$ cat src/rtl/alu_seq.sv
// rtl/alu_seq.sv - handshaked ALU with iterative shift-add multiply and restoring divide
module alu_seq #(
  parameter int WIDTH = 16,
  parameter int BP_W  = $clog2(WIDTH)
) (
  input  logic             clk,
  input  logic             rst,
  input  logic             in_valid,
  output logic             in_ready,
  input  logic [4:0]       opcode,
  input  logic [WIDTH-1:0] operand_1,
  input  logic [WIDTH-1:0] operand_2,
  input  logic [BP_W-1:0]  bit_position,
  output logic             out_valid,
  input  logic             out_ready,
  output logic [WIDTH-1:0] result_0,
  output logic [WIDTH-1:0] result_1,
  output logic [7:0]       flag_reg
);

  // EXEC is the one-cycle compute/writeback step every operation passes through
  localparam logic [1:0] S_IDLE = 2'd0;
  localparam logic [1:0] S_BUSY = 2'd1;
  localparam logic [1:0] S_EXEC = 2'd2;
  localparam logic [1:0] S_DONE = 2'd3;

  localparam int CNT_W = $clog2(WIDTH + 1);

  localparam logic [4:0] OP_ADD  = 5'b00000;
  localparam logic [4:0] OP_MUL  = 5'b00001;
  localparam logic [4:0] OP_SUB  = 5'b00010;
  localparam logic [4:0] OP_DIV  = 5'b00011;
  localparam logic [4:0] OP_NOT  = 5'b00100;
  localparam logic [4:0] OP_AND  = 5'b00101;
  localparam logic [4:0] OP_OR   = 5'b00110;
  localparam logic [4:0] OP_XOR  = 5'b00111;
  localparam logic [4:0] OP_INC  = 5'b01000;
  localparam logic [4:0] OP_CMP  = 5'b01001;
  localparam logic [4:0] OP_RR   = 5'b01010;
  localparam logic [4:0] OP_RL   = 5'b01011;
  localparam logic [4:0] OP_SETB = 5'b01100;
  localparam logic [4:0] OP_CLRB = 5'b01101;
  localparam logic [4:0] OP_SETF = 5'b01110;
  localparam logic [4:0] OP_SWAP = 5'b01111;

  logic [1:0]       state;
  logic [4:0]       op_q;
  logic [WIDTH-1:0] a_q;
  logic [WIDTH-1:0] b_q;
  logic [BP_W-1:0]  bp_q;
  logic [WIDTH-1:0] eng_hi;
  logic [WIDTH-1:0] eng_lo;
  logic [CNT_W-1:0] cnt;

  logic             accept;
  logic             is_iter;
  logic [WIDTH:0]   mul_sum;
  logic [WIDTH:0]   div_trial;

  logic [WIDTH-1:0] r0_n;
  logic [WIDTH-1:0] r1_n;
  logic [7:0]       flag_n;
  logic             c_f, v_f, gt_f, eq_f, lt_f, dz_f;
  logic             legal;
  logic             setf;
  logic [2:0]       setf_idx;
  logic [WIDTH-1:0] bit_mask;

  assign in_ready  = (state == S_IDLE) && !rst;
  assign out_valid = (state == S_DONE);
  assign accept    = in_valid && in_ready;
  assign is_iter   = (opcode == OP_MUL) || ((opcode == OP_DIV) && (operand_2 != '0));

  // eng_hi holds product-high / partial remainder, eng_lo multiplier / dividend-quotient
  assign mul_sum   = {1'b0, eng_hi} + (eng_lo[0] ? {1'b0, b_q} : '0);
  assign div_trial = {eng_hi, eng_lo[WIDTH-1]} - {1'b0, b_q};

  assign setf_idx  = 3'(bp_q);
  assign bit_mask  = WIDTH'(1) << bp_q;

  always_ff @(posedge clk) begin
    if (rst) begin
      state    <= S_IDLE;
      op_q     <= '0;
      a_q      <= '0;
      b_q      <= '0;
      bp_q     <= '0;
      eng_hi   <= '0;
      eng_lo   <= '0;
      cnt      <= '0;
      result_0 <= '0;
      result_1 <= '0;
      flag_reg <= '0;
    end else begin
      case (state)
        S_IDLE: begin
          if (accept) begin
            op_q   <= opcode;
            a_q    <= operand_1;
            b_q    <= operand_2;
            bp_q   <= bit_position;
            eng_hi <= '0;
            eng_lo <= operand_1;
            cnt    <= '0;
            state  <= is_iter ? S_BUSY : S_EXEC;
          end
        end
        S_BUSY: begin
          if (op_q == OP_MUL) begin
            eng_hi <= mul_sum[WIDTH:1];
            eng_lo <= {mul_sum[0], eng_lo[WIDTH-1:1]};
          end else if (div_trial[WIDTH]) begin
            eng_hi <= {eng_hi[WIDTH-2:0], eng_lo[WIDTH-1]};
            eng_lo <= {eng_lo[WIDTH-2:0], 1'b0};
          end else begin
            eng_hi <= div_trial[WIDTH-1:0];
            eng_lo <= {eng_lo[WIDTH-2:0], 1'b1};
          end
          cnt <= cnt + 1'b1;
          if (cnt == CNT_W'(WIDTH - 1)) state <= S_EXEC;
        end
        S_EXEC: begin
          result_0 <= r0_n;
          result_1 <= r1_n;
          flag_reg <= flag_n;
          state    <= S_DONE;
        end
        default: begin
          if (out_ready) state <= S_IDLE;
        end
      endcase
    end
  end

  always_comb begin
    r0_n  = '0;
    r1_n  = '0;
    c_f   = 1'b0;
    v_f   = 1'b0;
    gt_f  = 1'b0;
    eq_f  = 1'b0;
    lt_f  = 1'b0;
    dz_f  = 1'b0;
    legal = 1'b1;
    setf  = 1'b0;
    case (op_q)
      OP_ADD: begin
        {c_f, r0_n} = {1'b0, a_q} + {1'b0, b_q};
        v_f = (a_q[WIDTH-1] == b_q[WIDTH-1]) && (r0_n[WIDTH-1] != a_q[WIDTH-1]);
      end
      OP_MUL: begin
        r0_n = eng_lo;
        r1_n = eng_hi;
      end
      OP_SUB: begin
        r0_n = a_q - b_q;
        c_f  = (a_q < b_q);
        v_f  = (a_q[WIDTH-1] != b_q[WIDTH-1]) && (r0_n[WIDTH-1] != a_q[WIDTH-1]);
      end
      OP_DIV: begin
        if (b_q == '0) begin
          r0_n = '1;
          r1_n = a_q;
          dz_f = 1'b1;
        end else begin
          r0_n = eng_lo;
          r1_n = eng_hi;
        end
      end
      OP_NOT:  r0_n = ~a_q;
      OP_AND:  r0_n = a_q & b_q;
      OP_OR:   r0_n = a_q | b_q;
      OP_XOR:  r0_n = a_q ^ b_q;
      OP_INC:  {c_f, r0_n} = {1'b0, a_q} + (WIDTH+1)'(1);
      OP_CMP: begin
        gt_f = (a_q > b_q);
        eq_f = (a_q == b_q);
        lt_f = (a_q < b_q);
      end
      OP_RR: begin
        r0_n = {a_q[0], a_q[WIDTH-1:1]};
        c_f  = a_q[0];
      end
      OP_RL: begin
        r0_n = {a_q[WIDTH-2:0], a_q[WIDTH-1]};
        c_f  = a_q[WIDTH-1];
      end
      OP_SETB: r0_n = a_q | bit_mask;
      OP_CLRB: r0_n = a_q & ~bit_mask;
      OP_SETF: setf = 1'b1;
      OP_SWAP: r0_n = {a_q[WIDTH/2-1:0], a_q[WIDTH-1:WIDTH/2]};
      default: legal = 1'b0;
    endcase

    if (!legal)
      flag_n = flag_reg;
    else if (setf)
      flag_n = flag_reg | (8'd1 << setf_idx);
    else
      flag_n = {(r0_n == '0), r0_n[WIDTH-1], dz_f, lt_f, eq_f, gt_f, v_f, c_f};
  end

endmodule
$ cat config.mk
export PLATFORM = asap7
export DESIGN_NAME = alu_seq
export DESIGN_NICKNAME = d
export VERILOG_FILES = /design/src/rtl/alu_seq.sv
export SDC_FILE = /design/constraint.sdc
export NUM_CORES = 1
export LEC_CHECK = 0
export BUFFER_PORTS_ARGS = -buffer_cell BUFx2_ASAP7_75t_R
export CORE_MARGIN = 1.2
export CORE_UTILIZATION = 57
export CORNER = BC
export CTS_BUF_LIST = BUFx4_ASAP7_75t_R
export CTS_CLUSTER_DIAMETER = 8
export DETAILED_ROUTE_END_ITERATION = 7
export GPL_TIMING_DRIVEN = 0
export PLACE_DENSITY = 0.77
export SLEW_MARGIN = 10
export SYNTH_ARGS = -nofsm -noshare
export SYNTH_HDL_FRONTEND = slang
export SYNTH_SLANG_ARGS = --single-unit
$ cat constraint.sdc
# times in ps, capacitances in fF
create_clock -name clk -period 470 [get_ports clk]
set_clock_uncertainty 20 [all_clocks]
set_input_delay 94 -clock clk [delete_from_list [all_inputs] [get_ports clk]]
set_output_delay 94 -clock clk [all_outputs]
set_load 5 [all_outputs]
$ cat asap7_excerpts/config.mk
# From asap7/config.mk (excerpt)
# A value set with ?= is a default, which the design's own settings replace.
export DONT_USE_CELLS          = *x1p*_ASAP7* *xp*_ASAP7*
export DONT_USE_CELLS          += SDF* ICG*
export IO_PLACER_H             ?= M4
export IO_PLACER_V             ?= M5
export MIN_ROUTING_LAYER       ?= M2
export MIN_CLK_ROUTING_LAYER   ?= M4
export MAX_ROUTING_LAYER       ?= M7
$ cat asap7_excerpts/tech.lef
# From asap7/lef/asap7_tech_1x_201209.lef (excerpt)
LAYER M1
  TYPE ROUTING ;
  DIRECTION VERTICAL ;
  PITCH 0.036 ;
  WIDTH 0.018 ;
END M1
LAYER M2
  TYPE ROUTING ;
  DIRECTION HORIZONTAL ;
  WIDTH 0.018 ;
  PITCH 0.045 0.036 ;
END M2
LAYER M3
  TYPE ROUTING ;
  DIRECTION VERTICAL ;
  PITCH 0.036 ;
  WIDTH 0.018 ;
END M3
LAYER M4
  TYPE ROUTING ;
  DIRECTION HORIZONTAL ;
  PITCH 0.048 ;
  WIDTH 0.024 ;
END M4
LAYER M5
  TYPE ROUTING ;
  DIRECTION VERTICAL ;
  PITCH 0.048 ;
  WIDTH 0.024 ;
END M5
LAYER M6
  TYPE ROUTING ;
  DIRECTION HORIZONTAL ;
  PITCH 0.064 ;
  WIDTH 0.032 ;
END M6
LAYER M7
  TYPE ROUTING ;
  DIRECTION VERTICAL ;
  PITCH 0.064 ;
  WIDTH 0.032 ;
  TYPE ROUTING ;
  DIRECTION VERTICAL ;
END M7
# From asap7/lef/asap7sc7p5t_28_R_1x_220121a.lef (excerpt)
SITE asap7sc7p5t
  CLASS CORE ;
  SIZE 0.054 BY 0.270 ;
END asap7sc7p5t
$ cat asap7_excerpts/setRC.tcl
# From asap7/setRC.tcl (excerpt)
# kohm/um and fF/um, for estimates until the routed wires are extracted.
set_layer_rc -layer M2 -resistance 4.62311E-02 -capacitance 1.84542E-01
set_layer_rc -layer M3 -resistance 3.63251E-02 -capacitance 1.53955E-01
set_layer_rc -layer M4 -resistance 2.03083E-02 -capacitance 1.89434E-01
set_layer_rc -layer M5 -resistance 1.93005E-02 -capacitance 1.71593E-01
set_layer_rc -layer M6 -resistance 1.18619E-02 -capacitance 1.76146E-01
set_layer_rc -layer M7 -resistance 1.25311E-02 -capacitance 1.47030E-01
set_wire_rc -signal -resistance 3.23151E-02 -capacitance 1.73323E-01
set_wire_rc -clock -resistance 5.13971E-02 -capacitance 1.44549E-01
$ cat asap7_excerpts/cells.lib
/* Parts of the Liberty data used for synthesis and timing (excerpt, values as in the source). It
   holds, for a selection of cell families, the type with the most instances after synthesis of run
   1. Some cells of the worst setup path after layout of run 1 are included. Some of that path's
   arcs have their delay table, in full. Further tables are examples, with their first few index
   points only. All files have the units and conditions of the first. Other cells, attributes and
   tables are omitted. */
/* asap7/lib/NLDM/asap7sc7p5t_AO_RVT_FF_nldm_211120.lib.gz */
library (asap7sc7p5t_AO_RVT_FF_nldm_211120) {
  delay_model : table_lookup;
  capacitive_load_unit (1,ff);
  leakage_power_unit : "1pW";
  time_unit : "1ps";
  voltage_unit : "1V";
  input_threshold_pct_fall : 50;
  input_threshold_pct_rise : 50;
  nom_temperature : 0;
  nom_voltage : 0.77;
  output_threshold_pct_fall : 50;
  output_threshold_pct_rise : 50;
  slew_lower_threshold_pct_fall : 10;
  slew_lower_threshold_pct_rise : 10;
  slew_upper_threshold_pct_fall : 90;
  slew_upper_threshold_pct_rise : 90;
  operating_conditions (PVT_0P77V_0C) {
    process : 1;
    temperature : 0;
    voltage : 0.77;
  }
  lu_table_template (delay_template_7x7_x1) {
    variable_1 : input_net_transition;
    variable_2 : total_output_net_capacitance;
  }
  power_lut_template (power_template_7x7_x1) {
    variable_1 : input_transition_time;
    variable_2 : total_output_net_capacitance;
  }
  cell (AO21x1_ASAP7_75t_R) {
    area : 0.08748;
    leakage_power () {
      value : 82.0151;
    }
    pin (Y) {
      direction : output;
      function : "(A1 * A2) + (B)";
      internal_power () {
        related_pin : "B";
        when : "(!A1 * !A2)";
        rise_power (power_template_7x7_x1) {
          index_1 ("5, 10");
          index_2 ("0.72, 1.44");
          values ( \
            "0.124563, 0.130423", \
            "0.118582, 0.123404" \
          );
        }
      }
    }
    pin (A1) {
      direction : input;
      capacitance : 0.620008;
      rise_capacitance : 0.620008;
      fall_capacitance : 0.611597;
    }
    pin (A2) {
      direction : input;
      capacitance : 0.634173;
      rise_capacitance : 0.634173;
      fall_capacitance : 0.634001;
    }
    pin (B) {
      direction : input;
      capacitance : 0.634463;
      rise_capacitance : 0.626818;
      fall_capacitance : 0.634463;
    }
  }
  cell (AO31x2_ASAP7_75t_R) {
    area : 0.23328;
    pin (Y) {
      direction : output;
      function : "(A1 * A2 * A3) + (B)";
      timing () {
        related_pin : "A1";
        timing_sense : positive_unate;
        timing_type : combinational;
        cell_fall (delay_template_7x7_x1) {
          index_1 ("5, 10, 20, 40, 80, 160, 320");
          index_2 ("1.44, 2.88, 5.76, 11.52, 23.04, 46.08, 92.16");
          values ( \
            "13.1219, 15.3177, 19.0774, 25.9905, 39.4382, 66.1905, 119.638", \
            "14.2453, 16.4174, 20.1762, 27.0879, 40.5299, 67.2787, 120.725", \
            "16.1041, 18.3111, 22.131, 29.0511, 42.5077, 69.2531, 122.701", \
            "18.8066, 21.1209, 25.0347, 32.0622, 45.6251, 72.3985, 125.818", \
            "22.698, 25.1422, 29.1834, 36.3708, 49.9207, 76.7904, 130.236", \
            "28.1766, 30.8727, 35.1494, 42.4562, 56.0509, 82.9495, 136.616", \
            "35.6622, 38.7697, 43.567, 51.3247, 65.2542, 92.2378, 145.667" \
          );
        }
      }
    }
    pin (A1) {
      direction : input;
      capacitance : 1.23661;
      rise_capacitance : 1.22024;
      fall_capacitance : 1.23661;
    }
    pin (A2) {
      direction : input;
      capacitance : 1.15767;
      rise_capacitance : 1.15767;
      fall_capacitance : 1.15603;
    }
    pin (A3) {
      direction : input;
      capacitance : 1.1476;
      rise_capacitance : 1.1476;
      fall_capacitance : 1.14603;
    }
    pin (B) {
      direction : input;
      capacitance : 0.995971;
      rise_capacitance : 0.995971;
      fall_capacitance : 0.99529;
    }
  }
}
/* asap7/lib/NLDM/asap7sc7p5t_INVBUF_RVT_FF_nldm_220122.lib.gz */
library (asap7sc7p5t_INVBUF_RVT_FF_nldm_211120) {
  lu_table_template (delay_template_7x7_x1) {
    variable_1 : input_net_transition;
    variable_2 : total_output_net_capacitance;
  }
  power_lut_template (power_template_7x7_x1) {
    variable_1 : input_transition_time;
    variable_2 : total_output_net_capacitance;
  }
  cell (BUFx2_ASAP7_75t_R) {
    area : 0.0729;
    leakage_power () {
      value : 86.9786;
    }
    pin (Y) {
      direction : output;
      function : "A";
      internal_power () {
        related_pin : "A";
        rise_power (power_template_7x7_x1) {
          index_1 ("5, 10");
          index_2 ("1.44, 2.88");
          values ( \
            "0.225307, 0.235589", \
            "0.218563, 0.227516" \
          );
        }
      }
    }
    pin (A) {
      direction : input;
      capacitance : 0.577042;
      rise_capacitance : 0.577042;
      fall_capacitance : 0.576706;
    }
  }
  cell (INVx1_ASAP7_75t_R) {
    area : 0.04374;
    leakage_power () {
      value : 32.6162;
    }
    pin (Y) {
      direction : output;
      function : "!A";
      timing () {
        related_pin : "A";
        timing_sense : negative_unate;
        timing_type : combinational;
        cell_rise (delay_template_7x7_x1) {
          index_1 ("5, 10, 20, 40, 80, 160, 320");
          index_2 ("0.72, 1.44, 2.88, 5.76, 11.52, 23.04, 46.08");
          values ( \
            "5.14806, 7.10554, 10.9386, 18.4988, 33.611, 63.8098, 124.057", \
            "6.61307, 8.77241, 12.5882, 20.1878, 35.2695, 65.3812, 125.717", \
            "8.68634, 11.5546, 16.0743, 23.6779, 38.7117, 68.7532, 129.057", \
            "11.5826, 15.3862, 21.4407, 30.6086, 45.8807, 76.0423, 136.01", \
            "15.5679, 20.7902, 28.861, 41.2033, 59.6935, 89.9615, 149.886", \
            "21.3729, 28.3053, 39.0587, 55.8996, 80.5968, 117.616, 178.899", \
            "30.1036, 39.2435, 53.6985, 75.924, 109.691, 159.007, 233.942" \
          );
        }
      }
    }
    pin (A) {
      direction : input;
      capacitance : 0.683716;
      rise_capacitance : 0.683678;
      fall_capacitance : 0.683716;
    }
  }
}
/* asap7/lib/NLDM/asap7sc7p5t_SEQ_RVT_FF_nldm_220123.lib */
library (asap7sc7p5t_SEQ_RVT_FF_nldm_220123) {
  lu_table_template (delay_template_7x7) {
    variable_1 : input_net_transition;
    variable_2 : total_output_net_capacitance;
  }
  cell (DFFHQNx1_ASAP7_75t_R) {
    area : 0.2916;
    pin (QN) {
      direction : output;
      function : "IQN";
      timing () {
        related_pin : "CLK";
        timing_sense : non_unate;
        timing_type : rising_edge;
        cell_fall (delay_template_7x7) {
          index_1 ("5, 10, 20, 40, 80, 160, 320");
          index_2 ("0.72, 1.44, 2.88, 5.76, 11.52, 23.04, 46.08");
          values ( \
            "32.221, 35.789, 41.5655, 50.4255, 65.2031, 92.4605, 145.878", \
            "33.746, 37.3171, 43.095, 51.954, 66.7169, 93.9906, 147.409", \
            "36.461, 40.0331, 45.8049, 54.6668, 69.46, 96.7046, 150.123", \
            "40.3932, 43.9543, 49.7248, 58.5865, 73.3693, 100.627, 154.045", \
            "45.564, 49.1282, 54.8955, 63.7651, 78.5317, 105.809, 159.231", \
            "52.3004, 55.8437, 61.6145, 70.4879, 85.2735, 112.537, 165.966", \
            "60.604, 64.1543, 69.9242, 78.7897, 93.5819, 120.861, 174.31" \
          );
        }
      }
    }
    pin (CLK) {
      direction : input;
      capacitance : 0.52201;
      rise_capacitance : 0.517449;
      fall_capacitance : 0.52201;
    }
    pin (D) {
      direction : input;
      capacitance : 0.62135;
      rise_capacitance : 0.62135;
      fall_capacitance : 0.619256;
    }
    ff (IQN,IQNN) {
      clocked_on : "CLK";
      next_state : "!D";
    }
  }
}
Word-level counts from Yosys, hierarchy flattened
Cells that the tools add are included.

Register bits: 120. Input port bits: 45. Word-level logic and storage cells: 106.

Add/subtract/negate cells: 6. Order comparisons: 2. Eq/ne operators: 28. Shifts and indexed selects: 2. Muxes and demuxes: 30. Bitwise operators: 8. Reduce and logical (&&, ||, !) cells: 19.

Operators with widths (number): one-hot mux 16 bit (14 select lines) (1); 2-to-1 mux 16 bit (8); one-hot mux 16 bit (2 select lines) (3); equality test 5 x 4 -> 1 bit (second input constant) (9); adder 16 x 16 -> 17 bit (2); bitwise AND 16 bit (2); logical NOT 16 bit (2); inverter 16 bit (2); OR 16 bit (2); equality test 5 x 3 -> 1 bit (second input constant) (4); adder 16 x 1 -> 17 bit (second input constant) (1); subtractor 17 x 16 -> 17 bit (1); equality test 16 bit (1); > comparator 16 bit (1); less-than comparator 16 bit (1); nonzero test 16 bit (1); OR reduction 16 bit (1); left shift 1 x 4 -> 16 bit (first input constant) (1); subtractor 16 bit (1); XOR 16 bit (1); equality test 5 x 2 -> 1 bit (second input constant) (3); equality test 5 x 1 -> 1 bit (second input constant) (2); one-hot mux 5 bit (2 select lines) (1); 2-to-1 mux 1 bit (8); 23 further kinds (36).

Depth between registers and ports, before layout
Gate-level depths: netlist of run 1.

Depth after elaboration: 6. Mapped depth: 17. Mapped depth without buffers: 16.

Worst setup path after synthesis of run 1
OpenSTA, ideal clock, no wires.

Path kind: register to register. From: register eng_lo[0]. To: register eng_hi[13]. Library setup time: 15.1 ps. Data arrival time: 399.8 ps. Data required time: 434.9 ps. Setup slack: 35.1 ps. Cell stages (with the launch flop): 18. Period minus slack after synthesis: 434.9 ps. Path through: DFFHQNx1 -> BUFx2 -> BUFx2 -> BUFx2 -> BUFx2 -> NOR2x1 -> FAx1 -> OR4x1 -> AND4x1 -> AO211x2 -> AO32x1 -> AO21x1 -> AO21x1 -> AO21x1 -> NAND2x1 -> XOR2x2 -> AO32x1 -> OA31x2.

Word-level cells in the longest chain between the ends: 4.

RTL lines: start: declaration (line 52) `logic [WIDTH-1:0] eng_lo;`; start signal: assignment (line 103) `eng_lo <= operand_1;`; start signal: assignment (line 111) `eng_lo <= {mul_sum[0], eng_lo[WIDTH-1:1]};`; start signal: assignment (line 114) `eng_lo <= {eng_lo[WIDTH-2:0], 1'b0};`; 2-to-1 mux 16 bit (line 75) `assign mul_sum = {1'b0, eng_hi} + (eng_lo[0] ? {1'b0, b_q} : '0);`; adder 16 x 16 -> 17 bit (line 75); 2-to-1 mux 16 bit (line 109) `if (op_q == OP_MUL) begin`; one-hot mux 16 bit (2 select lines) (line 95) `case (state)`; end signal: assignment (line 110) `eng_hi <= mul_sum[WIDTH:1];`; end signal: assignment (line 113) `eng_hi <= {eng_hi[WIDTH-2:0], eng_lo[WIDTH-1]};`; end signal: assignment (line 116) `eng_hi <= div_trial[WIDTH-1:0];`; end: declaration (line 51) `logic [WIDTH-1:0] eng_hi;`.

Every way passes these cells. A chain may end at the register's enable or synchronous reset.

Final worst setup path of run 1
From: register b_q[1]. To: register eng_hi[3].

Word-level cells in the longest chain between the ends: 4.

RTL lines: start: declaration (line 49) `logic [WIDTH-1:0] b_q;`; start signal: assignment (line 100) `b_q <= operand_2;`; subtractor 17 x 16 -> 17 bit or 2-to-1 mux 16 bit (tied branches) (line 76, 75); 2-to-1 mux 16 bit or adder 16 x 16 -> 17 bit (tied branches) (line 112, 75); 2-to-1 mux 16 bit (*) (line 109); one-hot mux 16 bit (2 select lines) (*) (line 95).

Every way passes the cells marked *; elsewhere a longest branch is shown, timed or not.

The excerpt's cells in the synthesized netlist of run 1
Instances and area: INVx1 (number 157, total area 6.867 µm²); BUFx2 (number 151, total area 11.008 µm²); AO21x1 (number 145, total area 12.685 µm²); DFFHQNx1 (number 120, total area 34.992 µm²); AO31x2 (number 10, total area 2.333 µm²); other types (36) (number 1041, total area 117.500 µm²); all cells (number 1624, total area 185.385 µm²).

Worst setup path after layout of run 1, arc by arc
Extracted parasitics: loads include the wires, and delays are computed at the effective capacitance, not at the whole load.

Path kind: register to register. Clock arrival at the launching flip-flop: 58.7 ps.

Arc by arc: DFFHQNx1 (timing arc CLK->QN, edges rise->fall, input wire delay 0.0 ps, slew at the input 20.1 ps, fanout 3, output load 2.02 fF, arc delay 42.3 ps, arrival at the output 101.0 ps); BUFx2 (timing arc A->Y, edges fall->fall, input wire delay 0.1 ps, slew at the input 20.9 ps, fanout 10, output load 12.06 fF, arc delay 30.5 ps, arrival at the output 131.6 ps); INVx1 (timing arc A->Y, edges fall->rise, input wire delay 1.3 ps, slew at the input 36.0 ps, fanout 6, output load 10.28 fF, arc delay 40.5 ps, arrival at the output 173.3 ps); FAx1 (timing arc A->CON, edges rise->fall, input wire delay 0.6 ps, slew at the input 68.2 ps, fanout 3, output load 2.30 fF, arc delay 28.0 ps, arrival at the output 202.0 ps); OR2x2 (timing arc B->Y, edges fall->fall, input wire delay 0.2 ps, slew at the input 40.6 ps, fanout 2, output load 1.50 fF, arc delay 25.5 ps, arrival at the output 227.7 ps); AO221x1 (timing arc B1->Y, edges fall->fall, input wire delay 0.1 ps, slew at the input 9.1 ps, fanout 3, output load 2.52 fF, arc delay 25.5 ps, arrival at the output 253.3 ps); AO21x1 (timing arc A2->Y, edges fall->fall, input wire delay 0.2 ps, slew at the input 18.4 ps, fanout 3, output load 3.25 fF, arc delay 23.8 ps, arrival at the output 277.3 ps); AO31x2 (timing arc A1->Y, edges fall->fall, input wire delay 0.4 ps, slew at the input 20.2 ps, fanout 2, output load 1.96 fF, arc delay 16.9 ps, arrival at the output 294.5 ps); AOI221x1 (timing arc B2->Y, edges fall->rise, input wire delay 0.2 ps, slew at the input 8.4 ps, fanout 2, output load 2.54 fF, arc delay 17.5 ps, arrival at the output 312.2 ps); AO211x2 (timing arc B->Y, edges rise->rise, input wire delay 0.4 ps, slew at the input 31.4 ps, fanout 3, output load 3.26 fF, arc delay 27.8 ps, arrival at the output 340.4 ps); AND2x2 (timing arc A->Y, edges rise->rise, input wire delay 0.3 ps, slew at the input 15.1 ps, fanout 4, output load 4.83 fF, arc delay 21.7 ps, arrival at the output 362.3 ps); OAI22x1 (timing arc B2->Y, edges rise->fall, input wire delay 0.5 ps, slew at the input 19.2 ps, fanout 6, output load 5.81 fF, arc delay 19.6 ps, arrival at the output 382.4 ps); BUFx2 (timing arc A->Y, edges fall->fall, input wire delay 0.9 ps, slew at the input 36.1 ps, fanout 10, output load 11.13 fF, arc delay 34.0 ps, arrival at the output 417.3 ps); OR5x1 (timing arc D->Y, edges fall->fall, input wire delay 1.7 ps, slew at the input 33.3 ps, fanout 1, output load 0.82 fF, arc delay 35.9 ps, arrival at the output 454.9 ps); OA21x2 (timing arc B->Y, edges fall->fall, input wire delay 0.1 ps, slew at the input 12.0 ps, fanout 1, output load 1.05 fF, arc delay 14.2 ps, arrival at the output 469.2 ps); AOI221x1 (timing arc B1->Y, edges fall->rise, input wire delay 0.1 ps, slew at the input 7.1 ps, fanout 1, output load 1.80 fF, arc delay 14.1 ps, arrival at the output 483.3 ps).

Data arrival time: 483.8 ps. Data required time: 495.2 ps. Setup slack: 11.4 ps.

==> results of run 1 <==
==> cell usage after synthesis, drive strengths merged <==
cell | instances | area share (%)
OA221 | 1 | 0.13
XOR2 | 17 | 1.5
AO21 | 145 | 6.8
OA22 | 33 | 2.6
NAND2 | 115 | 5.4
OAI22 | 20 | 1.6
AOI221 | 7 | 0.77
NOR3 | 7 | 0.61
AO33 | 1 | 0.079
AO32 | 14 | 0.88
NAND3 | 2 | 0.17
OR2 | 53 | 2.5
XNOR2 | 61 | 5.3
BUF | 151 | 5.9
MAJ | 35 | 2.5
INV | 159 | 3.8
OR5 | 15 | 0.94
AND2 | 68 | 3.2
AND5 | 15 | 0.94
AOI22 | 5 | 0.39
OA222 | 12 | 1.1
AO22 | 13 | 0.92
OA211 | 114 | 7.2
AO221 | 25 | 2.0
OAI21 | 10 | 0.63
AO211 | 4 | 0.50
AND3 | 95 | 4.5
AND4 | 34 | 1.9
NOR2 | 31 | 1.5
OA31 | 6 | 0.71
OR3 | 61 | 2.9
DFFHQN | 120 | 19
FA | 5 | 0.55
AOI21 | 22 | 1.4
OA33 | 4 | 0.31
OR4 | 39 | 2.1
OA21 | 82 | 4.5
AO31 | 10 | 1.3
AOI211 | 13 | 1.2
==> layer usage <==
layer | GRT usage, % | wire [um] | up-vias
M7 | 0 | 0 | -
M6 | 0 | 8 | 0
M5 | 4.45 | 239 | 12
M4 | 9.04 | 1260 | 266
M3 | 32.2 | 2690 | 2098
M2 | 38.2 | 1870 | 9160
M1 | - | - | 6107
==> area by class of cell <==
class	count	area, um^2	area share [%]
clock inverters	15	1.33	0.669
flip-flops and latches	120	35.0	17.6
repair buffers	86	6.28	3.17
plain buffers	149	10.9	5.48
clock buffers	17	1.74	0.874
multi-input cells	1194	132	66.7
well taps	132	3.85	1.94
inverters	159	6.98	3.52
==> cells by family after synthesis <==
logic type,after synthesis,share of synthesized area [%]
adders and majority gates,40,3.03
DFF,120,18.9
xor gates and xnor gates,78,6.76
buffers and inverters,310,9.71
AOI/OAI and AO/OA,541,35.0
and+or+nand+nor,535,26.6
==> stage by stage <==
stage | setup TNS (ps) | setup WS (ps) | util, % | instance area (um^2) | hold slack [ps]
2_1_floorplan | 0 | 35.1 | - | 185 | 17.9
3_3_place_gp | -42.3 | -23.2 | 61.0 | 195 | 19.3
3_5_place_dp | -45.0 | -24.7 | 61.0 | 195 | 19.8
4_1_cts | 0 | 1.49 | 61.9 | 199 | 20.0
5_1_grt | 0 | 4.21 | 61.9 | 198 | 20.9
6_report | 0 | 11.4 | 61.9 | 198 | 19.4
==> critical path, delay by kind of cell (launching register included) <==
kind,cells,cell delay [ps]
AOI/OAI and AO/OA,8,159
and+or+nand+nor,3,83
buffers and inverters,3,105
DFF,1,42
adders and majority gates,1,28
==> what timing repair did <==
action,in CTS,in global routing
hold buffers,0,0
pin swaps,1,0
setup endpoints to repair,2,2
gates resized for setup,0,1
setup buffers,1,0
==> worst max path at each step <==
stage / startpoint / end / slack (ps)
2_1_floorplan: eng_lo[0] / eng_hi[13] / 35
3_3_place_gp: eng_lo[0] / eng_hi[13] / -23
3_5_place_dp: eng_lo[0] / eng_hi[13] / -25
4_1_cts: eng_lo[0] / eng_hi[13] / 1
5_1_grt: b_q[1] / eng_hi[11] / 4
6_report: b_q[1] / eng_hi[3] / 11
==> power by group <==
group | switching, uW | internal [uW] | total, uW
sequential | 102 | 595 | 697
clock | 183 | 106 | 289
combinational | 1290 | 1050 | 2340
==> summary.txt, run 1 <==
Synth
  – Post-synthesis sequential area ratio: 18.9%
  – Ys Warns: 1
  – Post-Syn Area: 185 um^2
  – Synthesized net count: 1674
  – Synth unique cells: 41
  – Synth Register Bits: 120
  – Syn_area_per_cell: 0.114 um^2
  – Cells after synthesis: 1624

Timing
  – Max Fclk: 2180 MHz
  – Max-slew violation count: 0
  – Rel. slew slack: 75.0%
  – Worst slew pin tran: 80.0 ps
  – Unrepaired setup endpoints after global routing: no
  – Final worst path period share: 97.6%
  – Final setup viols: 0
  – Hold Fails Final Rpt: 0
  – Tmin final: 459 ps

Min path
  – Hold worst-path end: flag_reg[6]
  – WHS Path Cells: 1
  – Type of the most critical hold path: reg -> reg
  – Hold Crit Start: flag_reg[6]

Global route
  – Gr usage total: 17.1%
  – Total grt overflow: 0
  – Pin count of the biggest net entering global routing: 20
  – Vias in the first global route: 14800
  – First-pass GRT wire length: 8660 um

Floorplanning
  – I/O pin total: 87
  – Std cell rows: 66
  – Core footprint: 320 um^2
  – Die H: 20.4 um
  – Initial Utilization: 57.9%
  – Die ar.: 418 um^2
  – Die Wd: 20.4 um

Layout
  – Fin nets: 1777
  – FILL cells: 1776
  – Leading cell types in the layout, fill and taps excluded: 233 x BUFx2, 157 x INVx1, 145 x AO21x1, 120 x DFFHQNx1, 115 x NAND2x1
  – Most common cell after layout, fill and taps aside: BUFx2
  – Finished Layout Cells: 1872
  – Share of layout cells above drive strength 1: 44.2%
  – Layout Area Growth over Synthesis: 7.05%
  – N_diodes: 0

Clock tree
  – Clock buffer count from CTS: 17
  – Clock latency on the worst-skew pair: 60 ps
  – Root Buffer Master: BUFx4
  – Clk buf depth: 2
  – Clk sinks: 120
  – Htree depth: 4
  – Clock transition at path regs: 20 ps
  – CTS tree: done

Drt
  – Post-detailed-route count of antenna-violating nets: 0
  – 1st-iter DRT viols: 583
  – Routed len/inst: 3.24 um
  – Via count: 17600
  – DRC Markers: 0
  – Average via count per standard cell: 9.42
  – Routed WL: 6060 um
  – Detailed Routing Iterations Pass 1: 4

Power
  – Peak supply drop: 5.14 mV
  – Leakage Power: 0.142 uW
  – Pwr Density: 16800 nW/um^2
  – PnR Total Power: 3330 uW

Run status
  – Status: finished clean

Setup path
  – Crit path required time: 495 ps
  – Critical path type: reg -> reg
  – Worst reg2reg path depth: 15
  – Reg2Reg Capture Point: eng_hi[3]
  – CP startpoint kind: register
  – Critical path, cell by cell: BUFx2 > INVx1 > FAx1 > OR2x2 > AO221x1 > AO21x1 > AO31x2 > AOI221x1 > AO211x2 > AND2x2 > OAI22x1 > BUFx2 > OR5x1 > OA21x2 > AOI221x1
  – Slowest CP cell: DFFHQNx1
  – Worst-path fanout max: 10
  – CP endpoint kind: register
  – Worst reg-to-reg setup slack: 11 ps
  – Arrival time worst endpoint: 484 ps
  – Worst R2R Start: b_q[1]
  – CP peak stage delay: 42 ps

Placed design
  – Post-DP HPWL: 4780 um
  – Dpl cells: 1841
  – Placer Congestion: 0.706
  – Buffers on Ports: 85

Job
  – Max-cap violations: 0
Note: power is estimated with default switching activity, not from simulation.
==> run 2, diff against run 1 <==
Clock period 470 ps to 475 ps, I/O delays scaled along.
==> run 2 against run 1 <==
Compared with the run above: hold slack about the same; core utilization about the same; cell area about the same; sequential cell count unchanged; global-route usage unchanged; largest power group unchanged; highest routed layer unchanged; combinational power about the same; sequential power decreased by 1%; sequential share of layout area about the same; die area unchanged; non-clock buffer count unchanged; maximum frequency decreased by 0.14%.
==> summary.txt, run 2 (same netlist as run 1, synthesis figures left out) <==
Min path
  – Type of the most critical hold path: reg -> reg

Timing
  – Hold Fails Final Rpt: 0
  – Final setup viols: 0
  – Max Fclk: 2180 MHz
  – Unrepaired setup endpoints after global routing: no
  – Worst slew pin tran: 93.0 ps
  – Final hold slack: 19.4 ps
  – Final worst slack: 15.7 ps
  – Setup tns final: 0 ps
  – Rel. slew slack: 70.9%
  – Final worst path period share: 96.7%
  – Tmin final: 459 ps
  – Max-slew violation count: 0

Layout
  – Reg area: 35.0 um^2
  – Final Util: 61.9%
  – Leading cell types in the layout, fill and taps excluded: 234 x BUFx2, 157 x INVx1, 145 x AO21x1, 120 x DFFHQNx1, 115 x NAND2x1
  – Share of layout cells above drive strength 1: 44.2%
  – Area of the multi-input gates: 132 um^2
  – N_diodes: 0
  – Layout Area Growth over Synthesis: 7.04%
  – FILL cells: 1777
  – Post-route cell area: 198 um^2
  – Fin nets: 1777
  – Most common cell after layout, fill and taps aside: BUFx2

Clock tree
  – Htree depth: 4
  – CTS tree: done
  – Clk sinks: 120
  – Root Buffer Master: BUFx4
  – Number of gates resized after CTS: 0
  – Clk buf depth: 2
  – Clock buffer count from CTS: 17
  – Hold_buf cts: 0
  – Clock latency on the worst-skew pair: 60 ps
  – Clock transition at path regs: 20 ps

Drt
  – Via count: 17500
  – 1st-iter DRT viols: 579
  – DRC Markers: 0
  – Post-detailed-route count of antenna-violating nets: 0
  – Detailed Routing Iterations Pass 1: 4
  – Routed WL: 6070 um
  – Average via count per standard cell: 9.37
  – Routed len/inst: 3.24 um

Power
  – Leakage Power: 0.142 uW
  – Peak supply drop: 5.08 mV
  – Pwr Density: 16600 nW/um^2

Setup path
  – CP peak stage delay: 55 ps
  – Critical path type: reg -> reg
  – Critical path, cell by cell: BUFx2 > BUFx2 > NOR2x1 > FAx1 > OR4x1 > AND4x1 > AO211x2 > AO32x1 > AO21x1 > AO21x1 > AO21x1 > NAND2x1 > XOR2x2 > AO32x1 > OA31x2
  – Worst-path fanout max: 28
  – Slowest CP cell: BUFx2
  – CP endpoint kind: register
  – Crit path required time: 506 ps
  – Most used cell, CP: AO21x1
  – Arrival time worst endpoint: 490 ps
  – CP startpoint kind: register

Floorplanning
  – Initial Utilization: 57.9%
  – Die ar.: 418 um^2
  – Die H: 20.4 um
  – Core footprint: 320 um^2
  – Std cell rows: 66
  – I/O pin total: 87
  – Die Wd: 20.4 um

Placed design
  – Placed inst area: 195 um^2
  – Placer Congestion: 0.706
  – Buffers on Ports: 85
  – Post-DP HPWL: 4780 um
  – Pre-CTS setup slack: -19.7 ps

Global route
  – Total grt overflow: 0
  – Gr usage total: 17.1%
  – First-pass GRT wire length: 8660 um
  – Pin count of the biggest net entering global routing: 20
  – Vias in the first global route: 14800

Job
  – Max-cap violations: 0

Run status
  – Status: finished clean
## run 2: path summary, 6_finish.rpt
path	from	to	slack, ps	depth (start not counted)
max	eng_lo[0]	eng_hi[13]	16	15
min	flag_reg[6]	flag_reg[6]	19	1
max reg2reg	eng_lo[0]	eng_hi[13]	16	15
min reg2reg	flag_reg[6]	flag_reg[6]	19	1
## run 2: repair_timing
item	4_1_cts	5_1_grt
endpoints found under the setup margin	2	2
cloned	0	0
setup buffers	1	0
pin swaps	1	0
## run 2: per-layer routing
layer	global-route usage [%]	vias up	share of wire [%]	wire length, um
M1	-	6108	-	-
M2	38.2	9099	31	1870
M3	32.2	2058	45	2710
M4	9.04	269	21	1250
M5	4.45	12	3.8	233
M6	0	0	0.099	6
M7	0	-	0	0
## run 2: final cells by class
cell class	count	area share, %
repair buffers	86	3.17
clock buffers	17	0.874
flip-flops and latches	120	17.6
clock inverters	15	0.669
plain buffers	149	5.47
multi-input cells	1194	66.7
well taps	132	1.94
inverters	159	3.52
## run 2: per-stage QoR
stage                     total power (uW)  std cells
final                                 3290       1872
after global routing                  3360       1872
after CTS                             3240       1873
after detailed placement              2970       1841
after global placement                2960       1841
after floorplan                       2620       1624
## run 2: report_power, final
part / total [uW] / switching (uW) / internal (uW)
registers: 690 / 101 / 589
clock network: 286 / 180 / 105
logic: 2320 / 1280 / 1040
## run 2: worst max-delay path: cells and delay by family, from the launching register on
kind,cells,cell delay [ps]
AO/OA/AOI/OAI,7,137
buffers and inverters,2,88
AND/OR/NAND/NOR,4,82
flip-flops,1,47
adder cells (fa/ha/maj),1,42
XOR/XNOR,1,25
==> run 3, diff against run 2 <==
Settings changed: HOLD_SLACK_MARGIN set to 6.0, MAX_ROUTING_LAYER set to M5.
==> run 3 against run 2 <==
Compared with the run above: sequential share of layout area unchanged; non-clock buffer count did not move; worst setup slack worse by 2.1 ps; critical path type unchanged; critical endpoint unchanged.
==> summary.txt, run 3 (same netlist as run 1, synthesis figures left out) <==
Drt
  – Detailed Routing Iterations Pass 1: 4
  – Routed len/inst: 3.24 um
  – Post-detailed-route count of antenna-violating nets: 0
  – Routed WL: 6070 um
  – M3 routed WL: 2700 um
  – 1st-iter DRT viols: 626
  – WL M2: 1900 um
  – Via count: 17500
  – DRC Markers: 0
  – WL M4: 1240 um
  – Average via count per standard cell: 9.33

Layout
  – N_diodes: 0
  – Final Util: 61.9%
  – Leading cell types in the layout, fill and taps excluded: 234 x BUFx2, 157 x INVx1, 145 x AO21x1, 120 x DFFHQNx1, 115 x NAND2x1
  – Post-route cell area: 198 um^2
  – Most common cell after layout, fill and taps aside: BUFx2
  – Finished Layout Cells: 1872
  – Share of layout cells above drive strength 1: 44.2%
  – Fin nets: 1777
  – Layout Area Growth over Synthesis: 7.04%
  – FILL cells: 1777

Timing
  – Rel. slew slack: 70.5%
  – Final worst path period share: 97.1%
  – Worst slew pin tran: 94.4 ps
  – Final setup viols: 0
  – Hold Fails Final Rpt: 0
  – Final hold slack: 19.4 ps
  – Max Fclk: 2170 MHz
  – Tmin final: 461 ps
  – Unrepaired setup endpoints after global routing: no
  – Max-slew violation count: 0

Placed design
  – Dpl cells: 1841
  – Buffers on Ports: 85
  – Placed inst area: 195 um^2
  – Placer Congestion: 0.816
  – Post-DP HPWL: 4780 um

Clock tree
  – Clk buf depth: 2
  – Clk sinks: 120
  – Clock buffer count from CTS: 17
  – CTS tree: done
  – Htree depth: 4
  – Clock latency on the worst-skew pair: 61 ps
  – Clock transition at path regs: 20 ps
  – Root Buffer Master: BUFx4

Job
  – Max-cap violations: 0

Power
  – PnR Total Power: 3290 uW
  – Peak supply drop: 5.11 mV
  – Leakage Power: 0.142 uW
  – Pwr Density: 16600 nW/um^2

Floorplanning
  – Core footprint: 320 um^2
  – Die H: 20.4 um
  – I/O pin total: 87
  – Std cell rows: 66
  – Initial Utilization: 57.9%
  – Die ar.: 418 um^2
  – Die Wd: 20.4 um

Setup path
  – Worst-path fanout max: 28
  – CP startpoint kind: register
  – Critical path type: reg -> reg
  – Arrival time worst endpoint: 493 ps
  – Crit path required time: 506 ps
  – CP endpoint kind: register

Global route
  – First-pass GRT wire length: 8660 um
  – Gr usage total: 22.3%
  – Total grt overflow: 0
  – Vias in the first global route: 14700
  – Pin count of the biggest net entering global routing: 20

Run status
  – Status: finished clean

Min path
  – Type of the most critical hold path: reg -> reg
## run 3: report_power, final
group          switching (uW)  total [uW]  internal, uW
Combinational            1280        2320          1040
Sequential                101         690           589
Clock                     181         287           105
Total                    1560        3290          1730
## run 3: critical path, cell delays in order (launching register included)
cell,delay [ps]
DFFHQNx1,47
BUFx2,33
BUFx2,55
NOR2x1,24
FAx1,43
OR4x1,22
AND4x1,26
AO211x2,25
AO32x1,22
AO21x1,22
AO21x1,15
AO21x1,14
NAND2x1,10
XOR2x2,25
AO32x1,20
OA31x2,19
## run 3: final cells by class
type | count | area (um^2) | area share, %
Clock buffer | 17 | 1.74 | 0.874
Multi-Input combinational cell | 1194 | 132 | 66.7
Sequential cell | 120 | 35.0 | 17.6
Tap cell | 132 | 3.85 | 1.94
Clock inverter | 15 | 1.33 | 0.669
Buffer | 149 | 10.9 | 5.47
Timing Repair Buffer | 86 | 6.28 | 3.17
Inverter | 159 | 6.98 | 3.52
## run 3: final timing paths
kind	start	depth (start not counted)	slack, ps	endpoint
setup reg to reg	eng_lo[0]	15	14	eng_hi[13]
hold reg to reg	flag_reg[6]	1	19	flag_reg[6]
hold / removal	flag_reg[6]	1	19	flag_reg[6]
setup / recovery	eng_lo[0]	15	14	eng_hi[13]
## run 3: through the flow
stage                     setup slack (ps)  TNS (ps)
after floorplan                       40.1         0
after global placement               -18.4     -32.5
after detailed placement             -19.8     -35.3
after CTS                             6.34         0
after global routing                  4.57         0
final                                 13.6         0
## run 3: routing by layer
layer,up-vias,GRT usage [%],part of all wire (%)
M3,1987,32.1,44
M7,-,-,0
M4,233,8.43,20
M1,6109,-,-
M2,9140,38.9,31
M6,0,-,0
M5,0,4.48,3.8
## run 3: repair_timing
item | 4_1_cts | 5_1_grt
hold buffers | 0 | 0
pin swaps | 1 | 0
endpoints found under the hold margin | 0 | 0
gates resized for setup | 0 | 0
gates cloned | 0 | 0
setup buffers | 1 | 0
setup endpoints to repair | 2 | 2
